<file path="src/rtl/score_keeper.sv">
// score_keeper: turns ball-out-of-bounds levels into registered player/enemy
// scores and sequences the serve hold after game reset and after each point.
// Optional build macro SCORE_BCD_EN adds registered two-digit BCD copies of
// both scores (requires MAX_SCORE <= 99).

package score_pkg;
    localparam int unsigned            M_SCORE_W = 4;
    localparam logic [M_SCORE_W-1:0]   MAX_SCORE = 4'd11;
endpackage

module score_keeper
    import score_pkg::*;
#(
    parameter int unsigned SERVE_FRAMES = 60,
    parameter int unsigned CNT_W        = $clog2(SERVE_FRAMES + 1)
) (
    input  logic                 clk_i,
    input  logic                 rst_ni,
    input  logic                 frame_tick_i,
    input  logic                 game_en_i,
    input  logic                 game_rst_i,
    input  logic                 p_miss_i,
    input  logic                 e_miss_i,
    output logic [M_SCORE_W-1:0] p_score_o,
    output logic [M_SCORE_W-1:0] e_score_o,
    output logic                 ball_hold_o,
    output logic                 serve_dir_o,
    output logic                 point_o
`ifdef SCORE_BCD_EN
    ,
    output logic [3:0]           p_bcd_tens_o,
    output logic [3:0]           p_bcd_ones_o,
    output logic [3:0]           e_bcd_tens_o,
    output logic [3:0]           e_bcd_ones_o
`endif
);

    typedef enum logic [1:0] {
        ST_IDLE,
        ST_SERVE,
        ST_RALLY,
        ST_OVER
    } state_t;

    localparam logic [CNT_W-1:0] CNT_LAST = CNT_W'(SERVE_FRAMES - 1);

    state_t               state;
    logic [CNT_W-1:0]     cnt;

    // cur = input registered once, prev = one cycle older; both reset high so
    // a miss level present out of reset never looks like a new edge.
    logic                 p_miss_cur, p_miss_prev;
    logic                 e_miss_cur, e_miss_prev;
    logic                 p_edge, e_edge;

    logic [M_SCORE_W-1:0] p_inc, e_inc;

    // Miss input registration for edge detection
    always_ff @(posedge clk_i or negedge rst_ni) begin
        if (!rst_ni) begin
            p_miss_cur  <= 1'b1;
            p_miss_prev <= 1'b1;
            e_miss_cur  <= 1'b1;
            e_miss_prev <= 1'b1;
        end else begin
            p_miss_cur  <= p_miss_i;
            p_miss_prev <= p_miss_cur;
            e_miss_cur  <= e_miss_i;
            e_miss_prev <= e_miss_cur;
        end
    end

    assign p_edge = p_miss_cur & ~p_miss_prev;
    assign e_edge = e_miss_cur & ~e_miss_prev;

    // Saturating next scores
    assign p_inc = (p_score_o == MAX_SCORE) ? p_score_o : p_score_o + M_SCORE_W'(1);
    assign e_inc = (e_score_o == MAX_SCORE) ? e_score_o : e_score_o + M_SCORE_W'(1);

`ifdef SCORE_BCD_EN
    logic [7:0] p_bcd, e_bcd;

    function automatic logic [7:0] bcd_next(input logic [7:0] bcd);
        if (bcd[3:0] == 4'd9) begin
            return {bcd[7:4] + 4'd1, 4'd0};
        end
        return {bcd[7:4], bcd[3:0] + 4'd1};
    endfunction

    assign p_bcd_tens_o = p_bcd[7:4];
    assign p_bcd_ones_o = p_bcd[3:0];
    assign e_bcd_tens_o = e_bcd[7:4];
    assign e_bcd_ones_o = e_bcd[3:0];
`endif

    // Game/serve FSM with registered scores, hold, serve direction and point pulse
    always_ff @(posedge clk_i or negedge rst_ni) begin
        if (!rst_ni) begin
            state       <= ST_IDLE;
            cnt         <= '0;
            p_score_o   <= '0;
            e_score_o   <= '0;
            ball_hold_o <= 1'b1;
            serve_dir_o <= 1'b0;
            point_o     <= 1'b0;
`ifdef SCORE_BCD_EN
            p_bcd       <= '0;
            e_bcd       <= '0;
`endif
        end else begin
            point_o <= 1'b0;
            if (game_rst_i) begin
                state       <= ST_SERVE;
                cnt         <= '0;
                p_score_o   <= '0;
                e_score_o   <= '0;
                ball_hold_o <= 1'b1;
                serve_dir_o <= 1'b0;
`ifdef SCORE_BCD_EN
                p_bcd       <= '0;
                e_bcd       <= '0;
`endif
            end else begin
                case (state)
                    ST_IDLE: begin
                        ball_hold_o <= 1'b1;
                    end

                    ST_SERVE: begin
                        if (!game_en_i) begin
                            state       <= ST_IDLE;
                            ball_hold_o <= 1'b1;
                        end else if (frame_tick_i) begin
                            if (cnt == CNT_LAST) begin
                                cnt         <= '0;
                                state       <= ST_RALLY;
                                ball_hold_o <= 1'b0;
                            end else begin
                                cnt <= cnt + CNT_W'(1);
                            end
                        end
                    end

                    ST_RALLY: begin
                        if (!game_en_i) begin
                            state       <= ST_IDLE;
                            ball_hold_o <= 1'b1;
                        end else if (p_edge && e_edge) begin
                            state       <= ST_SERVE;
                            cnt         <= '0;
                            ball_hold_o <= 1'b1;
                        end else if (p_edge) begin
                            e_score_o   <= e_inc;
                            serve_dir_o <= 1'b0;
                            point_o     <= 1'b1;
                            cnt         <= '0;
                            ball_hold_o <= 1'b1;
                            state       <= (e_inc == MAX_SCORE) ? ST_OVER : ST_SERVE;
`ifdef SCORE_BCD_EN
                            if (e_score_o != MAX_SCORE) e_bcd <= bcd_next(e_bcd);
`endif
                        end else if (e_edge) begin
                            p_score_o   <= p_inc;
                            serve_dir_o <= 1'b1;
                            point_o     <= 1'b1;
                            cnt         <= '0;
                            ball_hold_o <= 1'b1;
                            state       <= (p_inc == MAX_SCORE) ? ST_OVER : ST_SERVE;
`ifdef SCORE_BCD_EN
                            if (p_score_o != MAX_SCORE) p_bcd <= bcd_next(p_bcd);
`endif
                        end
                    end

                    ST_OVER: begin
                        ball_hold_o <= 1'b1;
                    end

                    default: begin
                        state       <= ST_IDLE;
                        ball_hold_o <= 1'b1;
                    end
                endcase
            end
        end
    end

endmodule
</file>
<file path="config.mk">
export PLATFORM = ihp-sg13g2
export DESIGN_NAME = score_keeper
export DESIGN_NICKNAME = d
export VERILOG_FILES = /design/src/rtl/score_keeper.sv
export SDC_FILE = /design/constraint.sdc
export NUM_CORES = 1
export LEC_CHECK = 0
export ABC_AREA = 0
export BUFFER_PORTS_ARGS = -buffer_cell sg13g2_buf_2
export CORE_ASPECT_RATIO = 0.9
export CORE_MARGIN = 20
export CORE_UTILIZATION = 35
export DETAILED_ROUTE_END_ITERATION = 7
export GPL_ROUTABILITY_DRIVEN = 0
export PLACE_DENSITY = 0.6
export SLEW_MARGIN = 0
export SYNTH_ARGS = -nofsm -noshare
export SYNTH_HDL_FRONTEND = slang
export SYNTH_SLANG_ARGS = --single-unit
export TNS_END_PERCENT = 5
</file>
<file path="constraint.sdc">
create_clock -name clk_i -period 2.2 [get_ports clk_i]
set_clock_uncertainty 0.1 [all_clocks]
set_input_delay 0.11 -clock clk_i [delete_from_list [all_inputs] [get_ports clk_i]]
set_output_delay 0.11 -clock clk_i [all_outputs]
set_load 0.01 [all_outputs]
</file>
==> summary.log, run 1 <==
[logic_synthesis] post-synthesis xor/xnor area fraction 0%
[critical_path] data arrival time of the critical path 1230 ps
[logic_synthesis] nets in the synthesized netlist 146
[logic_synthesis] Post-Syn Area 2250 um2
[logic_synthesis] Yosys reg bits 23
[timing] ratio of final minimum period to clock period 57.7%
[power_and_ir_drop] Max rail drop VDD 0.00128 V
[timing] final hold vios 0
[critical_path] buffers plus inverters on the worst setup path 1
[cts] Clock Path Buffers 2
[job] Max-Cap Viols 0
[timing] unrepaired setup endpoints after global routing no
[layout] number of antenna repair diodes 0
[power_and_ir_drop] power per unit of standard cell area 319 nW/um2
[routing] total length of routed wires 3890 um
[cts] TritonCTS buffer count 5
[timing] Tightest Pin Transition 390 ps
[layout] most frequent cells in the layout sg13g2_dfrbpq_1, sg13g2_buf_2, sg13g2_nand3_1
[critical_path] CP max stage cell sg13g2_nor4_1
[cts] number of clock sinks seen by CTS 23
[floorplanning] placement row count 19
[critical_path] cells along the critical path buf_1, nand2_1, nor4_1, nand3_1, a22oi_1
[global_route] total gr overflow 0
[timing] top achievable clock speed 788 MHz
[timing] setup-violating endpoint count in the final report 0
[timing] Pins Over Slew Limit 0
[critical_path] critical path capture point type register
[global_route] pin count of the biggest net entering global routing 9
[timing] TNS Setup 0 ps
[layout] most frequent standard cell in the layout excluding fill and tap cells sg13g2_dfrbpq_1
[timing] worst max-slew margin expressed relative to the limit 84.4%
[logic_synthesis] Synth area leaders sg13g2_dfrbpq_1, sg13g2_nand3_1, sg13g2_a21oi_1, sg13g2_nor2b_1, sg13g2_mux2_1
[layout] fraction of layout cells with a size suffix above 1 14.4%
[routing] vias per cell 6.63
[logic_synthesis] number of distinct standard cells referenced by the synthesized netlist 26
[timing] Final WS setup 930 ps
[routing] number of nets with antenna violations after routing 0
[critical_path] Critical Path Start Type register
[routing] average wire per standard cell 23.3 um
[logic_synthesis] multiplexer fraction of the synthesized cell area 3.23%
[global_route] number of antenna violations at the first check in global routing 0
[routing] number of optimization iterations in the first detailed-route pass 6
[cts] buffer cell driving the clock tree root sg13g2_buf_4
[layout] Fill cells 385
[global_route] GRT Total Usage 3.77%
[logic_synthesis] post-synthesis instance total 139
[cts] H-tree lvl count 2
[logic_synthesis] fraction of synthesized cell area taken by the top area cell type 50.1%
[power_and_ir_drop] static leakage power 227 nW
[critical_path] Max stage delay on crit path 330 ps
[routing] vias 1107
[routing] initial detailed-routing violation count 29
[floorplanning] die extent in y 116 um
[min_path] Worst Hold Class input port to asynchronous set/reset pin
[cts] CTS resizes 0
[floorplanning] Std-Cell Core Area 6030 um2
[timing] max-fanout violation count 0
[cts] insertion delay of the later-clocked pin in the worst-skew pair 190 ps
[routing] Remaining DRCs 0
[logic_synthesis] Synth warnings 1
[critical_path] required time reported for the critical path endpoint 2160 ps
[place] total of buffers placed on input and output ports 17
[global_route] global-route wire length before repair 6360 um
[place] post-detailed-placement half-perimeter wirelength 2980 um
[critical_path] family of cells with the greatest summed delay on the critical path simple AND/OR/NAND/NOR gates
[floorplanning] overall die width 124 um
[logic_synthesis] post-synthesis compound-gate area fraction 9.52%
[layout] final net count 175
[status] run status completed
[critical_path] Critical Setup Path Class register to register
[logic_synthesis] post-synthesis cell type with the largest combined area sg13g2_dfrbpq_1
[logic_synthesis] syn avg cell area 16.2 um2
[floorplanning] number of top-level pins 18
[logic_synthesis] simple-gate share of the synthesized area 32.5%
[logic_synthesis] post-synthesis sequential area ratio 50.1%
[logic_synthesis] largest family of logic cells by synthesized area simple AND/OR/NAND/NOR gates
[critical_path] largest fanout on the critical path 8
[floorplanning] Die Area 14400 um2
[floorplanning] Initial Utilization 37.3%
[cts] Worst-path clk slew 40 ps
[layout] area growth from synthesis to layout 12.0%
[cts] clock tree from TritonCTS done
[floorplanning] total number of tap cells 0
[global_route] via count of the first global-routing pass 1076
[timing] Tmin final 1270 ps
[place] pre-CTS setup slack 964 ps
synth_stat cells:
library cell,number
sg13g2_nor2b_1,9
sg13g2_and2_1,1
sg13g2_or3_1,1
sg13g2_nand4_1,5
sg13g2_nand3b_1,5
sg13g2_nor4_1,2
sg13g2_dfrbpq_1,23
sg13g2_o21ai_1,7
sg13g2_buf_8,1
sg13g2_mux2_1,4
sg13g2_inv_1,12
sg13g2_nor3_2,2
sg13g2_or2_1,1
sg13g2_nor2_1,9
sg13g2_nand3_1,14
sg13g2_a22oi_1,3
sg13g2_and4_1,3
sg13g2_nand2_1,6
sg13g2_a21oi_1,10
sg13g2_a221oi_1,1
sg13g2_a21o_1,1
sg13g2_and3_1,2
sg13g2_buf_1,2
sg13g2_or4_1,1
sg13g2_nor3_1,7
sg13g2_nand2b_1,7
worst paths after layout:
path                       startpoint      endpoint  slack (ps)  depth (start not counted)
max                          state[0]        cnt[4]         930                          5
min                            rst_ni        cnt[0]          30                          1
max reg2reg                  state[0]        cnt[4]         930                          5
min reg2reg                e_miss_cur   e_miss_prev         120                          0
max in group asynchronous      rst_ni  e_score_o[1]        1480                          3
min in group clk_i          game_en_i   ball_hold_o          30                          3
area by class of cell:
| class | count | area, um2 | area share [%] |
|---|---|---|---|
| repair buffers | 25 | 230 | 9.15 |
| multi-input cells | 101 | 1020 | 40.4 |
| clock inverters | 1 | 5.44 | 0.216 |
| inverters | 12 | 65.3 | 2.59 |
| clock buffers | 5 | 72.6 | 2.88 |
| flip-flops and latches | 23 | 1130 | 44.7 |
cell families (layout without fill, tap and decap cells):
group | after synthesis | after routing
and+or+nand+nor | 75 | 75
buffers and inverters | 15 | 43
muxes | 4 | 4
AOI/OAI and AO/OA | 22 | 22
DFF | 23 | 23
flip-flops by register name, indices dropped and copies added, names as in the netlist:
name	cells
e_score_o	4
e_miss_cur	1
serve_dir_o	1
ball_hold_o	1
p_miss_cur	1
state	2
e_miss_prev	1
p_score_o	4
p_miss_prev	1
point_o	1
cnt	6
where the power goes:
group          switching (mW)  internal [mW]  total, mW
clock network          0.0874         0.0851      0.173
logic                  0.0266         0.0179     0.0445
registers             0.00763          0.577      0.585
what timing repair did:
item | CTS | global route
setup buffers | 0 | 0
hold endpoints to repair | 2 | 0
hold buffers | 2 | 0
stage by stage:
step | cells | instance area (um2) | total power, mW | util, % | hold WS (ps)
after detailed placement | 159 | 2410 | 0.634 | 39.9 | 112
after global routing | 167 | 2520 | 0.829 | 41.7 | 17.5
final | 167 | 2520 | 0.802 | 41.7 | 30.5
after CTS | 167 | 2520 | 0.810 | 41.7 | 18.4
after global placement | 159 | 2410 | 0.633 | 39.9 | 111
after floorplan | 139 | 2250 | 0.617 | - | 60.8
layer usage:
layer	part of all wire [%]	vias up	wire length (um)	GRT usage, %
Metal3	44	26	1710	5.60
Metal5	0.21	-	8	0
Metal4	2.9	2	113	0
Metal2	53	506	2060	10.0
Metal1	-	573	-	-
Power figures use the tool's default switching activity.
==> run 2, diff against run 1 <==
Settings changed: PLACE_DENSITY 0.6 to 0.62.
Clock period 2.2 ns to 1.1 ns, I/O delays scaled along.
==> run 2 against run 1 <==
  * Die area stayed put
  * Combinational power is 150% higher
  * Register-to-register slack worse by 900 ps
  * Largest power group unchanged
==> summary.log, run 2 (synthesis gave the netlist of run 1 again) <==
[cts] clock tree from TritonCTS done
[power_and_ir_drop] share of total power in combinational logic 6.8% [+1.2 points]
[floorplanning] Die Area 14400 um2 [unchanged]
[cts] H-tree lvl count 2 [unchanged]
[critical_path] largest fanout on the critical path 4 [-4]
[power_and_ir_drop] cell-internal power 1.37 mW [+100%]
[timing] final hold vios 0 [unchanged]
[routing] initial detailed-routing violation count 62 [+110%]
[critical_path] cell depth of the worst flop-to-flop path 4 [-1]
[critical_path] RR Endpoint e_score_o[3]
[layout] area taken by multi-input logic gates 1050 um2 [+3.4%]
[floorplanning] Initial Utilization 37.3% [unchanged]
[power_and_ir_drop] clock network fraction of total power 21.7% [+0.2 points]
[layout] most frequent standard cell in the layout excluding fill and tap cells sg13g2_buf_2
[timing] unrepaired setup endpoints after global routing yes
[cts] buffer cell driving the clock tree root sg13g2_buf_4
[status] run status completed
[timing] setup-violating endpoint count in the final report 0 [unchanged]
[critical_path] Critical Path Start Type register
[timing] top achievable clock speed 932 MHz [+18%]
[global_route] grt Metal3 use 6.52% [+0.92 points]
[timing] worst max-slew margin expressed relative to the limit 91.5% [+7.1 points]
[layout] final net count 189 [+8.0%]
[global_route] GRT Total Usage 3.95% [+0.18 points]
[global_route] global-route Metal2 utilization 9.42% [-0.61 points]
[routing] Remaining DRCs 0 [unchanged]
[cts] TritonCTS buffer count 5 [unchanged]
[routing] total length of routed wires 4070 um [+4.7%]
[critical_path] Reg2Reg Launch Point state[0]
[floorplanning] total number of tap cells 0 [unchanged]
[timing] Tmin final 1070 ps [-196 ps]
[routing] number of nets with antenna violations after routing 0 [unchanged]
[layout] number of antenna repair diodes 0 [unchanged]
[layout] FF+latch area 1130 um2 [unchanged]
[routing] number of optimization iterations in the first detailed-route pass 4 [-2]
[layout] most frequent cells in the layout sg13g2_buf_2, sg13g2_dfrbpq_1, sg13g2_nand3_1
[critical_path] Critical Setup Path Class register to register
[layout] Most flops, register cnt
[layout] area growth from synthesis to layout 19.5%
[floorplanning] Std-Cell Core Area 6030 um2 [unchanged]
[timing] Pins Over Slew Limit 0 [unchanged]
[layout] Post-Route Utilization 44.5% [+2.8 points]
[global_route] global-route wire length before repair 6490 um [+2.0%]
[floorplanning] overall die width 124 um [unchanged]
[global_route] via count of the first global-routing pass 1095 [+1.8%]
[timing] max-fanout violation count 0 [unchanged]
[power_and_ir_drop] fraction of power consumed by sequential logic 71.5% [-1.4 points]
[cts] insertion delay of the later-clocked pin in the worst-skew pair 190 ps [about the same]
[min_path] Worst Hold Class input port to register
[critical_path] critical path capture point type register
[layout] Fill cells 364 [-5.5%]
[place] pre-CTS setup slack 40.8 ps [-923 ps]
[global_route] pin count of the biggest net entering global routing 9 [unchanged]
[floorplanning] number of top-level pins 18 [unchanged]
[layout] fraction of layout cells with a size suffix above 1 20.4% [+6.1 points]
[power_and_ir_drop] power per unit of standard cell area 606 nW/um2 [+90%]
[timing] Tightest Pin Transition 214 ps [-177 ps]
[min_path] hold path depth 4
[timing] TNS Setup 0 ps [unchanged]
[critical_path] data arrival time of the critical path 1050 ps [-180 ps]
[global_route] global-route track usage on Metal4 0.224% [+0.22 points]
[power_and_ir_drop] static leakage power 222 nW [-1.9%]
[timing] tightest hold margin 71.6 ps [+41.1 ps]
[min_path] WHS Endpoint ball_hold_o
[power_and_ir_drop] Max rail drop VDD 0.00516 V [+300%]
[job] Max-Cap Viols 0 [unchanged]
[routing] vias 1132 [+2.3%]
[routing] vias per cell 6.25 [-5.7%]
[floorplanning] placement row count 19 [unchanged]
[timing] ratio of final minimum period to clock period 97.6% [+40 points]
[power_and_ir_drop] post-route total power 1.63 mW [+100%]
[cts] number of clock sinks seen by CTS 23 [unchanged]
[critical_path] required time reported for the critical path endpoint 1070 ps [-1090 ps]
[cts] Worst-path clk slew 50 ps [about the same]
[power_and_ir_drop] total net switching power 0.255 mW [+110%]
[min_path] launch instance of the worst min-delay path game_en_i
[critical_path] register-to-register path setup slack 30 ps [-900 ps]
[power_and_ir_drop] Sw Ratio 15.7% [+0.52 points]
[timing] Final WS setup 26.6 ps [-904 ps]
[cts] Clock Path Buffers 2 [unchanged]
[global_route] number of antenna violations at the first check in global routing 0 [unchanged]
[place] post-detailed-placement half-perimeter wirelength 3060 um [+2.7%]
[layout] flip-flop count of the largest register, all copies and words added 6 [unchanged]
[global_route] total gr overflow 0 [unchanged]
[routing] average wire per standard cell 22.5 um [-3.4%]
[floorplanning] die extent in y 116 um [unchanged]
[place] total of buffers placed on input and output ports 17 [unchanged]
[global_route] GRT Max-Usage Layer Metal2
[layout] biggest regs cnt: 6 flops, e_score_o: 4 flops, p_score_o: 4 flops
## run 2: per-layer routing
metal | up-vias | wire length [um]
Metal5 | - | 0
Metal3 | 25 | 1800
Metal4 | 0 | 150
Metal2 | 508 | 2120
Metal1 | 599 | -
## run 2: what timing repair did
action | 4_1_cts | 5_1_grt
hold endpoints to repair | 7 | 0
gates resized for setup | 1 | 9
endpoints found under the setup margin | 1 | 12
hold buffers | 4 | 0
pin swaps | 0 | 1
setup buffers | 0 | 0
## run 2: critical path: stages (launching register included)
cell             delay (ps)
sg13g2_dfrbpq_1         180
sg13g2_nand3b_1         180
sg13g2_nor3_2           180
sg13g2_nand4_1          150
sg13g2_mux2_1           160
## run 2: how the worst max path moves through the flow
stage          cells past startpoint      endpoint  startpoint  slack [ps]
3_3_place_gp                       4      state[1]      cnt[2]          60
6_report                           4  e_score_o[3]    state[0]          30
2_1_floorplan                      5  p_score_o[3]    state[0]        -0.5
3_5_place_dp                       5  e_score_o[0]    state[0]          40
5_1_grt                            4  e_score_o[3]    state[1]         -30
4_1_cts                            4  e_score_o[3]    state[0]          20
## run 2: area by class of cell
class / count / area share (%)
Clock buffer: 5 / 2.70
Clock inverter: 1 / 0.203
Inverter: 12 / 2.43
Multi-Input combinational cell: 101 / 39.2
Sequential cell: 23 / 42.0
Timing Repair Buffer: 39 / 13.5
## run 2: metrics by stage
step / instance area, um2 / std cells
2_1_floorplan: 2250 / 139
3_3_place_gp: 2500 / 171
3_5_place_dp: 2500 / 171
4_1_cts: 2650 / 181
5_1_grt: 2690 / 181
6_report: 2690 / 181
## run 2: power groups by stage
stage	registers (mW)	logic, mW	clock network (mW)
floorplan	1.18	0.0546	0
global placement	1.18	0.0956	0
detailed placement	1.18	0.0981	0
CTS	1.16	0.107	0.363
global route	1.16	0.122	0.396
finish	1.16	0.111	0.352
==> run 3, diff against run 2 <==
Settings changed: REMOVE_ABC_BUFFERS from default to 1.
Clock period 1.1 ns to 0.9 ns, I/O delays scaled along.
==> run 3 against run 2 <==
  * The flow now finishes with violations (setup timing)
  * Combinational power grew 50%
  * Clock power grew 22%
  * Maximum frequency shrank 2.1%
  * Flip-flop and latch count is the same
  * Critical endpoint is now e_score_o[2]
==> summary.log, run 3 (synthesis gave the netlist of run 1 again) <==
[timing] ratio of final minimum period to clock period 122% [+24 points]
[critical_path] largest fanout on the critical path 3 [-1]
[cts] insertion delay of the later-clocked pin in the worst-skew pair 190 ps [about the same]
[power_and_ir_drop] share of total power in combinational logic 8.2% [+1.4 points]
[floorplanning] total number of tap cells 0 [unchanged]
[layout] biggest regs cnt: 6 flops, e_score_o: 4 flops, p_score_o: 4 flops
[global_route] pin count of the biggest net entering global routing 9 [unchanged]
[routing] number of optimization iterations in the first detailed-route pass 4 [unchanged]
[timing] setup-violating endpoint count in the final report 19 [+19]
[layout] fin area 2960 um2 [+10%]
[layout] Post-Route Utilization 49.0% [+4.5 points]
[global_route] global-route wire length before repair 7210 um [+11%]
[routing] average wire per standard cell 21.2 um [-5.9%]
[routing] total length of routed wires 4440 um [+9.2%]
[layout] area taken by multi-input logic gates 1090 um2 [+3.4%]
[power_and_ir_drop] power per unit of standard cell area 683 nW/um2 [+13%]
[power_and_ir_drop] cell-internal power 1.70 mW [+24%]
[timing] Tmin final 1100 ps [+22.6 ps]
[layout] most frequent cells in the layout sg13g2_buf_1, sg13g2_buf_2, sg13g2_dfrbpq_1
[cts] Worst-path clk slew 40 ps [about the same]
[place] standard cell area after detailed placement 2720 um2 [+8.8%]
[cts] number of clock sinks seen by CTS 23 [unchanged]
[status] run status finished, violations left
[global_route] GRT Total Usage 4.35% [+0.40 points]
[timing] Tightest Pin Transition 164 ps [-49.3 ps]
[cts] Clock Path Buffers 2 [unchanged]
[job] Max-Cap Viols 0 [unchanged]
[layout] most frequent standard cell in the layout excluding fill and tap cells sg13g2_buf_1
[critical_path] critical path capture point type register
[power_and_ir_drop] clock network fraction of total power 21.4% [-0.3 points]
[layout] number of antenna repair diodes 0 [unchanged]
[global_route] via count of the first global-routing pass 1252 [+14%]
[floorplanning] Die Area 14400 um2 [unchanged]
[layout] flip-flop count of the largest register, all copies and words added 6 [unchanged]
[status] violated checks setup timing
[min_path] Worst Hold Class input port to register
[floorplanning] placement row count 19 [unchanged]
[cts] TritonCTS buffer count 5 [unchanged]
[place] total of buffers placed on input and output ports 17 [unchanged]
[global_route] number of antenna violations at the first check in global routing 0 [unchanged]
[routing] initial detailed-routing violation count 67 [+8.1%]
[timing] max-fanout violation count 0 [unchanged]
[layout] Fill cells 363 [-0.27%]
[power_and_ir_drop] Max rail drop VDD 0.00466 V [-9.6%]
[timing] tightest hold margin 41.1 ps [-30.5 ps]
[routing] number of nets with antenna violations after routing 0 [unchanged]
[timing] Final WS setup -196 ps [-223 ps]
[floorplanning] Std-Cell Core Area 6030 um2 [unchanged]
[power_and_ir_drop] static leakage power 205 nW [-7.9%]
[power_and_ir_drop] fraction of power consumed by sequential logic 70.4% [-1.1 points]
[layout] area growth from synthesis to layout 31.6%
[floorplanning] overall die width 124 um [unchanged]
[floorplanning] number of top-level pins 18 [unchanged]
[global_route] total gr overflow 0 [unchanged]
[place] pre-CTS setup slack -183 ps [-224 ps]
[cts] clock tree from TritonCTS done
[cts] H-tree lvl count 2 [unchanged]
[floorplanning] Initial Utilization 37.3% [unchanged]
[layout] Most flops, register cnt
[place] post-detailed-placement half-perimeter wirelength 3350 um [+9.3%]
[critical_path] Critical Setup Path Class register to register
[critical_path] required time reported for the critical path endpoint 880 ps [-190 ps]
[timing] final hold vios 0 [unchanged]
[routing] vias 1219 [+7.7%]
[cts] buffer cell driving the clock tree root sg13g2_buf_4
[layout] FF+latch area 1130 um2 [unchanged]
[routing] Remaining DRCs 0 [unchanged]
[timing] Pins Over Slew Limit 0 [unchanged]
[layout] fraction of layout cells with a size suffix above 1 25.2% [+4.8 points]
[critical_path] data arrival time of the critical path 1080 ps [+30 ps]
[timing] worst max-slew margin expressed relative to the limit 93.4% [+2.0 points]
[routing] vias per cell 5.80 [-7.2%]
[floorplanning] die extent in y 116 um [unchanged]
[critical_path] Critical Path Start Type register
[power_and_ir_drop] total net switching power 0.323 mW [+27%]
[timing] unrepaired setup endpoints after global routing yes
[layout] final net count 218 [+15%]
[power_and_ir_drop] Sw Ratio 16.0% [+0.33 points]
[timing] top achievable clock speed 912 MHz [-2.1%]
run 3: cell count changes in the layout (fill, tap and decap cells not counted), moves of 2 or more:
cell / change
sg13g2_nor2b_1: -2
sg13g2_buf_1: +22
sg13g2_nand2b_2: +2
sg13g2_buf_2: +6
sg13g2_nor2b_2: +2
sg13g2_nand2b_1: -2
run 3: cell type report:
type                    count  area share [%]
clock buffers               5            2.45
multi-input cells         101            36.8
clock inverters             1           0.184
inverters                  12            2.21
flip-flops and latches     23            38.1
repair buffers             68            20.2
run 3: worst paths after layout:
kind / from / to / slack (ps) / depth (start not counted)
worst min-delay path: frame_tick_i / cnt[0] / 40 / 4
max in group asynchronous: rst_ni / point_o / 140 / 3
worst max register to register: state[0] / e_score_o[2] / -200 / 6
worst min register to register: e_miss_cur / e_miss_prev / 130 / 0
worst max-delay path: state[0] / e_score_o[2] / -200 / 6
min in group asynchronous: rst_ni / e_score_o[2] / 350 / 2
run 3: what timing repair did:
action                     in CTS  in global routing
gates resized for setup         8                 14
hold endpoints to repair        6                  0
gates cloned                    0                  0
setup buffers                   1                  2
setup endpoints to repair      19                 19
hold buffers                    3                  0
pin swaps                       7                  6
run 3: stage by stage:
step	total power, mW	setup TNS, ps	std cells
2_1_floorplan	1.50	-1660	136
3_3_place_gp	1.58	-1920	198
3_5_place_dp	1.58	-2200	198
4_1_cts	2.03	-1770	208
5_1_grt	2.09	-3580	210
6_report	2.02	-2000	210
run 3: layer usage:
metal | vias up | track usage (%) | wire length (um) | part of all wire [%]
Metal5 | - | 0 | 5 | 0.11
Metal4 | 4 | 0 | 185 | 4.2
Metal3 | 48 | 6.50 | 1790 | 40
Metal2 | 508 | 11.5 | 2460 | 55
Metal1 | 659 | - | - | -
run 3: critical path, cell delays in order, from the launching register on:
cell	delay, ps
sg13g2_dfrbpq_1	180
sg13g2_nand3b_1	120
sg13g2_buf_1	100
sg13g2_nor3_2	130
sg13g2_buf_2	110
sg13g2_nand3_1	100
sg13g2_mux2_1	150
run 3: power groups by stage:
| stage | Clock [mW] | Sequential, mW | Combinational (mW) |
|---|---|---|---|
| after floorplan | 0 | 1.44 | 0.0528 |
| after global placement | 0 | 1.44 | 0.141 |
| after detailed placement | 0 | 1.44 | 0.145 |
| after CTS | 0.450 | 1.42 | 0.158 |
| after global routing | 0.489 | 1.42 | 0.182 |
| final | 0.431 | 1.42 | 0.166 |
